[src/rtl/alu_share_arbiter.sv]
`default_nettype none
// ============================================================================
// Module      : alu_share_arbiter
// Description : Time-shares one W-bit ALU among NREQ requesters. Each
//               transaction is accepted in IDLE, executed for one cycle, and
//               its result is returned on a one-hot valid/ready channel.
//               Optional macro ALU_ARB_FIXED_PRI_EN selects fixed priority
//               (requester 0 highest) instead of round-robin.
// Revision    : 1.0 - initial release
// ============================================================================
module alu_share_arbiter #(
    parameter int NREQ = 4,
    parameter int W    = 7
) (
    input  logic              clk,
    input  logic              reset,
    input  logic [NREQ-1:0]   req_valid,
    output logic [NREQ-1:0]   req_ready,
    input  logic [NREQ*W-1:0] req_a,
    input  logic [NREQ*W-1:0] req_b,
    input  logic [NREQ*3-1:0] req_op,
    output logic [W-1:0]      alu_a,
    output logic [W-1:0]      alu_b,
    output logic [2:0]        alu_op,
    input  logic [W-1:0]      alu_result,
    input  logic              alu_flag,
    output logic [NREQ-1:0]   rsp_valid,
    output logic [W-1:0]      rsp_result,
    output logic              rsp_flag,
    input  logic [NREQ-1:0]   rsp_ready,
    output logic [1:0]        grant_id,
    output logic              busy,
    output logic [7:0]        op_count
);

    localparam logic [NREQ-1:0] c_ONE = NREQ'(1);

    typedef enum logic [1:0] {
        S_IDLE = 2'd0,
        S_EXEC = 2'd1,
        S_RESP = 2'd2
    } state_t;

    state_t            r_state;
    state_t            w_state_nxt;

    logic [W-1:0]      r_alu_a;
    logic [W-1:0]      r_alu_b;
    logic [2:0]        r_alu_op;
    logic [W-1:0]      r_rsp_result;
    logic              r_rsp_flag;
    logic [NREQ-1:0]   r_rsp_valid;
    logic [1:0]        r_grant;
    logic              r_busy;
    logic [7:0]        r_op_count;

    logic [1:0]        w_gnt;
    logic              w_found;
    logic              w_accept;
    logic              w_rsp_done;

`ifdef ALU_ARB_FIXED_PRI_EN
    // Descending scan so the lowest-indexed active requester is the last write.
    always_comb begin
        w_gnt   = 2'd0;
        w_found = 1'b0;
        for (int i = NREQ - 1; i >= 0; i--) begin
            if (req_valid[i]) begin
                w_gnt   = 2'(i);
                w_found = 1'b1;
            end
        end
    end
`else
    logic [1:0] r_ptr;

    // Scan offsets from the pointer downwards so the nearest offset wins.
    always_comb begin
        logic [1:0] v_idx;
        v_idx   = 2'd0;
        w_gnt   = r_ptr;
        w_found = 1'b0;
        for (int k = NREQ - 1; k >= 0; k--) begin
            v_idx = r_ptr + 2'(k);
            if (req_valid[v_idx]) begin
                w_gnt   = v_idx;
                w_found = 1'b1;
            end
        end
    end

    always_ff @(posedge clk) begin
        if (!reset) begin
            r_ptr <= 2'd0;
        end else if (w_accept) begin
            r_ptr <= w_gnt + 2'd1;
        end
    end
`endif

    assign w_accept   = reset && (r_state == S_IDLE) && w_found;
    assign w_rsp_done = (r_state == S_RESP) && rsp_ready[r_grant];
    assign req_ready  = w_accept ? (c_ONE << w_gnt) : '0;

    always_ff @(posedge clk) begin
        if (!reset) begin
            r_state <= S_IDLE;
        end else begin
            r_state <= w_state_nxt;
        end
    end

    always_comb begin
        w_state_nxt = r_state;
        case (r_state)
            S_IDLE:  if (w_found)    w_state_nxt = S_EXEC;
            S_EXEC:                  w_state_nxt = S_RESP;
            S_RESP:  if (w_rsp_done) w_state_nxt = S_IDLE;
            default:                 w_state_nxt = S_IDLE;
        endcase
    end

    // ALU operands change only on an accept, so they stay stable through EXEC.
    always_ff @(posedge clk) begin
        if (!reset) begin
            r_alu_a      <= '0;
            r_alu_b      <= '0;
            r_alu_op     <= '0;
            r_rsp_result <= '0;
            r_rsp_flag   <= 1'b0;
            r_rsp_valid  <= '0;
            r_grant      <= 2'd0;
            r_busy       <= 1'b0;
            r_op_count   <= 8'd0;
        end else begin
            if (w_accept) begin
                r_alu_a  <= req_a[w_gnt*W +: W];
                r_alu_b  <= req_b[w_gnt*W +: W];
                r_alu_op <= req_op[w_gnt*3 +: 3];
                r_grant  <= w_gnt;
            end
            if (r_state == S_EXEC) begin
                r_rsp_result <= alu_result;
                r_rsp_flag   <= alu_flag;
                r_rsp_valid  <= c_ONE << r_grant;
            end
            if (w_rsp_done) begin
                r_rsp_valid <= '0;
                r_op_count  <= r_op_count + 8'd1;
            end
            r_busy <= (w_state_nxt != S_IDLE);
        end
    end

    assign alu_a      = r_alu_a;
    assign alu_b      = r_alu_b;
    assign alu_op     = r_alu_op;
    assign rsp_valid  = r_rsp_valid;
    assign rsp_result = r_rsp_result;
    assign rsp_flag   = r_rsp_flag;
    assign grant_id   = r_grant;
    assign busy       = r_busy;
    assign op_count   = r_op_count;

endmodule
`default_nettype wire

[config.mk]
export PLATFORM = ihp-sg13g2
export DESIGN_NAME = alu_share_arbiter
export DESIGN_NICKNAME = d
export VERILOG_FILES = /design/src/rtl/alu_share_arbiter.sv
export SDC_FILE = /design/constraint.sdc
export NUM_CORES = 1
export LEC_CHECK = 0
export BUFFER_PORTS_ARGS = -buffer_cell sg13g2_buf_1
export CAP_MARGIN = 20
export CORE_MARGIN = 24
export CORE_UTILIZATION = 28
export CTS_CLUSTER_DIAMETER = 40
export DETAILED_ROUTE_END_ITERATION = 16
export PLACE_DENSITY_LB_ADDON = 0.3
export SYNTH_ARGS = -nofsm -noshare
export SYNTH_HDL_FRONTEND = slang
export SYNTH_SLANG_ARGS = --single-unit
[constraint.sdc]
create_clock -name clk -period 2.2 [get_ports clk]
set_clock_uncertainty 0.05 [all_clocks]
set_input_delay 0.11 -clock clk [delete_from_list [all_inputs] [get_ports clk]]
set_output_delay 0.11 -clock clk [all_outputs]
set_load 0.05 [all_outputs]
==> results_dict.tcl, run 1 <==
set metrics [dict create \
    grt_first_pass_wirelength_mm 16.8 \
    pin_count_of_the_biggest_net_entering_global_routing 9 \
    drv_cap 0 \
    drc 0 \
    cts_root_buffer "sg13g2_buf_4" \
    syn-cell-area_um2 4460 \
    timing.setup.tns_ps 0 \
    p_switching_uw 581 \
    synth_top_cells_by_area "sg13g2_dfrbpq_1 48%, sg13g2_mux4_1 15%, sg13g2_and3_1 5.4%" \
    timing.final.setup_violations 0 \
    cts_max_path_buffers 2 \
    tapcell.inserted 0 \
    startpoint_type "flop" \
    power_per_cell_area_nw_per_um2 375 \
    max_fo_critical_path 7 \
    die_area_um2 30300 \
    grt_usage 0.0503 \
    clk_latency_ps 230 \
    detailedRoute.firstPassIterationCount 4 \
    final_hold_fails 0 \
    num_io_pins 130 \
    max_freq_ghz 0.551 \
    synthDominantCellAreaShare 0.483 \
    cts_made_buffers 9 \
    cpPeakStageDelay_ps 260 \
    cts_sinks 44 \
    post_synth_xor_area_fraction 0.0293 \
    floorplan.rows 32 \
    syn-instance-count 220 \
    post_cts.repair.setup_buffers 0 \
    antenna_violations_before_repair 0 \
    cts.clk_slew.worst_paths_ps 50 \
    ys.warnings.count 1 \
    period_needed_ps 1810 \
    path_cells "or3_1 > o21ai_1 > o21ai_1 > buf_1 > buf_1 > nand2_1 > nor2_1 > buf_8" \
    finalWeightedCongestion 0.554 \
    htreeDepth 3 \
    combinational_family_with_the_most_area_after_synthesis "simple AND/OR/NAND/NOR gates" \
    max_slew_margin_vs_limit 0.886 \
    worst_slew_pin_slew_ps 287 \
    status "completed" \
    place.detailed.hpwl_mm 9.73 \
    final_min_period_over_clock_period 0.825 \
    rsz0062_at_grt "false" \
    report.final.slew_viol_count 0 \
    port_buffers 129 \
    global_route_congestion_overflow_total 0 \
    power_frac_clock 0.151 \
    cts_tree "done" \
    flow.area_growth_from_synthesis_pct 34.2 \
    critical_path.slowest_cell "sg13g2_o21ai_1" \
    core_area_um2 15200 \
    switching_share 0.259 \
    routed-via-count 2125 \
    synth-seq-cells 44 \
    syn_area_per_cell_um2 20.3 \
    power_frac_comb 0.293 \
    mostFrequentLayoutCells "142 x sg13g2_buf_1, 44 x sg13g2_dfrbpq_1, 44 x sg13g2_tiehi" \
    worst-endpoint-required_ps 2040 \
    avgViaCountPerCell 5.10 \
    final_antenna_net_count 0 \
    cell_internal_pwr_uw 1660 \
    die-height_um 174 \
    vias_in_the_first_global_route 2366 \
    worst-endpoint-arrival_ps 1650 \
    seq_power_share 0.556 \
    timing.hold.worst.class "in -> reg" \
    worst_path_dominant_cell_family "buffers and inverters" \
    wirelength_mm 11.4 \
    die_w_um 174 \
    layout-drive-gt1-share 0.0360 \
    drt-wirelength-per-cell_um 27.4 \
    num_antenna_cells 0 \
    fill_cells 975 \
    simple_gate_area_share_of_the_yosys_netlist 0.179 \
    drv_fanout 0 \
    synth_seq_area_share 0.483 \
    totalPowerFinal_uw 2240 \
    synth_compound_gate_area_share 0.100 \
    synth_top_cell_by_area "sg13g2_dfrbpq_1" \
    crit_type "reg -> out" \
    floorplan.initialDensity 0.293 \
    endpoint_kind "output port" \
    layout_commonest_cell "sg13g2_buf_1" \
    yosys-mux-area-fraction 0.154 \
    cp_num_buf_inv 3 \
    irDropWorstVdd_uv 3060 \
    finalNetCount 501 \
    detail_route.iter0.violations 43 \
    distinct_cells_synth 28 \
    p_leak_uw 0.600 \
]
synthesized netlist by cell type (all sizes together):
cell and instances:
nand2 29, and3 19, or2 1, a21oi 15, nor2b 6, and2 1
nand3b 2, a21o 18, xnor2 2, nand4 1, nor3 1, inv 4
mux4 18, or3 1, dfrbpq 44, nor2 16, nand3 5, o21ai 9
buf 15, tiehi 1, nand2b 3, and4 1, xor2 7, or4 1
final timing paths:
kind                              start                     to  slack (ps)  depth (start not counted)
hold reg to reg   rsp_flag$_SDFFE_PN0P_  rsp_flag$_SDFFE_PN0P_         250                          2
setup / recovery  r_ptr[1]$_SDFFE_PN0P_           req_ready[3]         390                          8
setup reg to reg  r_ptr[1]$_SDFFE_PN0P_  alu_b[6]$_SDFFE_PN0P_         640                          7
hold / removal                    reset  alu_a[2]$_SDFFE_PN0P_         160                          3
what timing repair did:
action / CTS / global route
resized for setup: 0 / 0
hold buffers: 8 / 0
hold endpoints to repair: 8 / 0
cell families (layout without fill, tap and decap cells):
kind of cell,after synthesis,after routing
flops,44,44
mux,18,18
simple gates,87,87
buf+inv,19,173
compound gates,42,42
other cells,1,44
xor+xnor,9,9
layout make-up:
class                   instances  area [µm²]  share of cell area
flip-flops and latches         44        2160               0.360
clock inverters                 4        21.8             0.00364
repair buffers                156        1270               0.213
clock buffers                   9         131              0.0218
inverters                       4        21.8             0.00364
tie cells                      44         319              0.0533
multi-input cells             156        2060               0.345
worst min-delay path, stage by stage:
cell and delay, ps:
sg13g2_buf_1 120, sg13g2_and3_1 110, sg13g2_a21o_1 70
power groups by stage:
stage	Sequential, µW	Combinational (µW)	Clock [µW]
3_5_place_dp	1260	660	0
4_1_cts	1250	670	355
2_1_floorplan	1400	383	0
5_1_grt	1260	710	385
3_3_place_gp	1260	655	0
6_report	1250	658	339
per-stage QoR:
stage	util	std cells	cell area, µm²	setup WS, ps	hold slack [ps]
after floorplan	-	263	4770	900	166
after global placement	0.375	396	5700	679	227
after detailed placement	0.375	396	5700	615	235
after CTS	0.393	417	5990	355	149
after global routing	0.393	417	5990	192	157
final	0.393	417	5990	386	164
per-layer routing:
metal	up-vias	global-route usage	routed length, µm
Metal3	8	0.0839	5330
Metal2	928	0.121	6050
Metal1	1189	-	-
Metal5	-	0	0
Metal4	0	0	44
flip-flops by register name, summed over array words and instances, names as in the netlist:
register    flops
op_count        8
alu_a           7
alu_b           7
rsp_result      7
rsp_valid       4
alu_op          3
grant_id        2
r_ptr           2
r_state         2
busy            1
rsp_flag        1
(Power assumes the default switching activity.)
==> run 2: changes to the inputs <==
--- a/config.mk
+++ b/config.mk
@@ -5,6 +5,7 @@
 export SDC_FILE = /design/constraint.sdc
 export NUM_CORES = 1
 export LEC_CHECK = 0
+export ABC_AREA = 1
 export BUFFER_PORTS_ARGS = -buffer_cell sg13g2_buf_1
 export CAP_MARGIN = 20
 export CORE_MARGIN = 24
==> constraint.sdc (replaced) <==
create_clock -name clk -period 1.8 [get_ports clk]
set_clock_uncertainty 0.05 [all_clocks]
set_input_delay 0.09 -clock clk [delete_from_list [all_inputs] [get_ports clk]]
set_output_delay 0.09 -clock clk [all_outputs]
set_load 0.05 [all_outputs]
==> results_dict.tcl, run 2 <==
set metrics [dict create \
    post_synth_xor_area_fraction 0.0114 \
    cts_made_buffers 9 \
    simple_gate_area_share_of_the_yosys_netlist 0.359 \
    period_needed_ps 1680 \
    floorplan.initialDensity 0.294 \
    wirelength_mm 14.4 \
    power_per_cell_area_nw_per_um2 520 \
    holdWs_ps 63.1 \
    crit-reg2reg-launch "r_ptr[0]$_SDFFE_PN0P_" \
    highest_layer "Metal4" \
    syn-cell-area_um2 5070 \
    tapcell.inserted 0 \
    synth_top_cell_by_area "sg13g2_dfrbpq_1" \
    place.detailed.hpwl_mm 12.3 \
    worst_hold_path.num_cells 3 \
    holdCritStartpoint "reset" \
    syn-instance-count 388 \
    cpPeakStageDelay_ps 240 \
    syn_area_per_cell_um2 13.1 \
    r2r_end "alu_a[5]$_SDFFE_PN0P_" \
    cts_tree "done" \
    synth_most_common_cell "sg13g2_nand3_1" \
    reg2regPathDepth 14 \
    detailedRoute.firstPassIterationCount 4 \
    port_buffers 129 \
    antenna_violations_before_repair 0 \
    drv_fanout 0 \
    crit_type "reg -> out" \
    multi_input_comb_area_um2 2470 \
    layout-drive-gt1-share 0.0849 \
    report.final.slew_viol_count 0 \
    main_flop_type_after_synthesis "sg13g2_dfrbpq_1" \
    flow.area_growth_from_synthesis_pct 34.3 \
    final_antenna_net_count 0 \
    fill_cells 1167 \
    pin_count_of_the_biggest_net_entering_global_routing 9 \
    num_io_pins 130 \
    grt_first_pass_wirelength_mm 21.5 \
    path_cells "inv_2 > nand2_1 > nand2_1 > and2_1 > nand2_1 > nand3_1 > nor2_2 > buf_2 > nand2_2 > nor2_2 > buf_8" \
    vias_in_the_first_global_route 3199 \
    p_leak_uw 0.671 \
    finalWeightedCongestion 0.597 \
    max_fo_critical_path 7 \
    cts_max_path_buffers 2 \
    synthDominantCellAreaShare 0.425 \
    detail_route.iter0.violations 143 \
    layout_commonest_cell "sg13g2_buf_1" \
    avgViaCountPerCell 5.05 \
    wl_metal3_mm 7.18 \
    max_freq_ghz 0.596 \
    drv_cap 0 \
    cts.clk_slew.worst_paths_ps 50 \
    distinct_cells_synth 25 \
    combinational_family_with_the_most_area_after_synthesis "simple AND/OR/NAND/NOR gates" \
    synth_top_cells_by_area "sg13g2_dfrbpq_1 42%, sg13g2_nand3_1 11%, sg13g2_a21oi_1 8.8%" \
    number_of_cells_in_the_finished_layout_apart_from_fillers 601 \
    synth.top_cells.by_count "60 x sg13g2_nand3_1, 49 x sg13g2_a21oi_1, 47 x sg13g2_nand2_1, 45 x sg13g2_inv_1, 44 x sg13g2_dfrbpq_1" \
    cts_sinks 44 \
    metal2Wirelength_mm 6.92 \
    routed-via-count 3033 \
    global_route_congestion_overflow_total 0 \
    worst-endpoint-required_ps 1660 \
    mostFrequentLayoutCells "154 x sg13g2_buf_1, 60 x sg13g2_nand3_1, 49 x sg13g2_inv_1, 49 x sg13g2_a21oi_1, 46 x sg13g2_nand2_1" \
    drt-wirelength-per-cell_um 23.9 \
    status "completed" \
    finalNetCount 685 \
    drc 0 \
    irDropWorstVdd_uv 6940 \
    die_area_um2 33300 \
    grt_usage 0.0582 \
    final_hold_fails 0 \
    synth_seq_area_share 0.425 \
    die-height_um 183 \
    cts_root_buffer "sg13g2_buf_4" \
    metal4_wirelength_um 270 \
    floorplan.rows 34 \
    timing.hold.worst.class "in -> reg" \
    setup.reg_to_reg.worst_slack_ps 190 \
    worst-endpoint-arrival_ps 1540 \
    worst_slew_pin_slew_ps 277 \
    ff_latch_area_um2 2160 \
    synth-seq-cells 44 \
    largest_register_ff_count 8 \
    worst_path_most_repeated_cell "sg13g2_nand2_1" \
    yosys-mux-area-fraction 0 \
    worstHoldEndpoint "grant_id[0]$_SDFFE_PN0P_" \
    rsz0062_at_grt "true" \
    num_antenna_cells 0 \
    timing.final.setup_violations 0 \
    synth_compound_gate_area_share 0.112 \
    critical_path.slowest_cell "sg13g2_dfrbpq_2" \
    die_w_um 183 \
    htreeDepth 3 \
    core_area_um2 17300 \
    max_slew_margin_vs_limit 0.889 \
    number_of_cells_after_detailed_placement 572 \
    startpoint_type "flop" \
    ys.warnings.count 1 \
    final_min_period_over_clock_period 0.932 \
    clk_latency_ps 230 \
    endpoint_kind "output port" \
]
[run 2: logic make-up after synthesis]
kind of cell,count (synthesis)
and+or+nand+nor,211
buffers and inverters,66
AOI/OAI and AO/OA,62
DFF,44
xor gates and xnor gates,4
other,1
[run 2: worst max path at each step]
stage	start	depth (start not counted)	to
after floorplan	r_ptr[0]$_SDFFE_PN0P_	12	req_ready[1]
after global placement	r_ptr[0]$_SDFFE_PN0P_	14	alu_b[3]$_SDFFE_PN0P_
after detailed placement	r_ptr[0]$_SDFFE_PN0P_	14	alu_a[3]$_SDFFE_PN0P_
after CTS	r_ptr[0]$_SDFFE_PN0P_	11	req_ready[0]
after global routing	r_ptr[0]$_SDFFE_PN0P_	11	req_ready[3]
final	r_ptr[0]$_SDFFE_PN0P_	11	req_ready[3]
[run 2: worst max-delay path: cells and delay by family, from the launching register on]
family                 cells  cell delay [ps]
buffers and inverters      3              330
DFF                        1              240
and+or+nand+nor            8              740
[run 2: final cells by class]
cell class,instances,area share
multi-input combinational,277,0.362
sequential,44,0.317
inverter,48,0.0397
tie,44,0.0469
clock inverter,4,0.00320
clock buffer,9,0.0192
timing repair buffer,175,0.212
[run 2: timing repair]
action | CTS | global route
gates cloned | 0 | 0
resized for setup | 3 | 12
pin swaps | 1 | 3
hold buffers | 8 | 0
setup endpoints to repair | 4 | 16
endpoints found under the hold margin | 8 | 0
setup buffers | 1 | 7
[run 2: metal layers]
metal,track usage,vias up
Metal1,-,1667
Metal2,0.133,1312
Metal3,0.103,54
Metal4,0,0
Metal5,0,-
[run 2: power by group]
part	switching (µW)	internal, µW
clock	226	191
combinational	1000	523
sequential	60.8	1540
[run 2: stage by stage]
stage	util	cell area, µm²	power (µW)	setup TNS (ps)	worst slack (ps)
floorplan	-	5390	2670	0	214
global placement	0.371	6410	3030	0	147
detailed placement	0.371	6410	3050	0	62.9
CTS	0.389	6710	3500	0	0.877
global route	0.394	6810	3780	-28.3	-23.1
finish	0.394	6810	3540	0	123
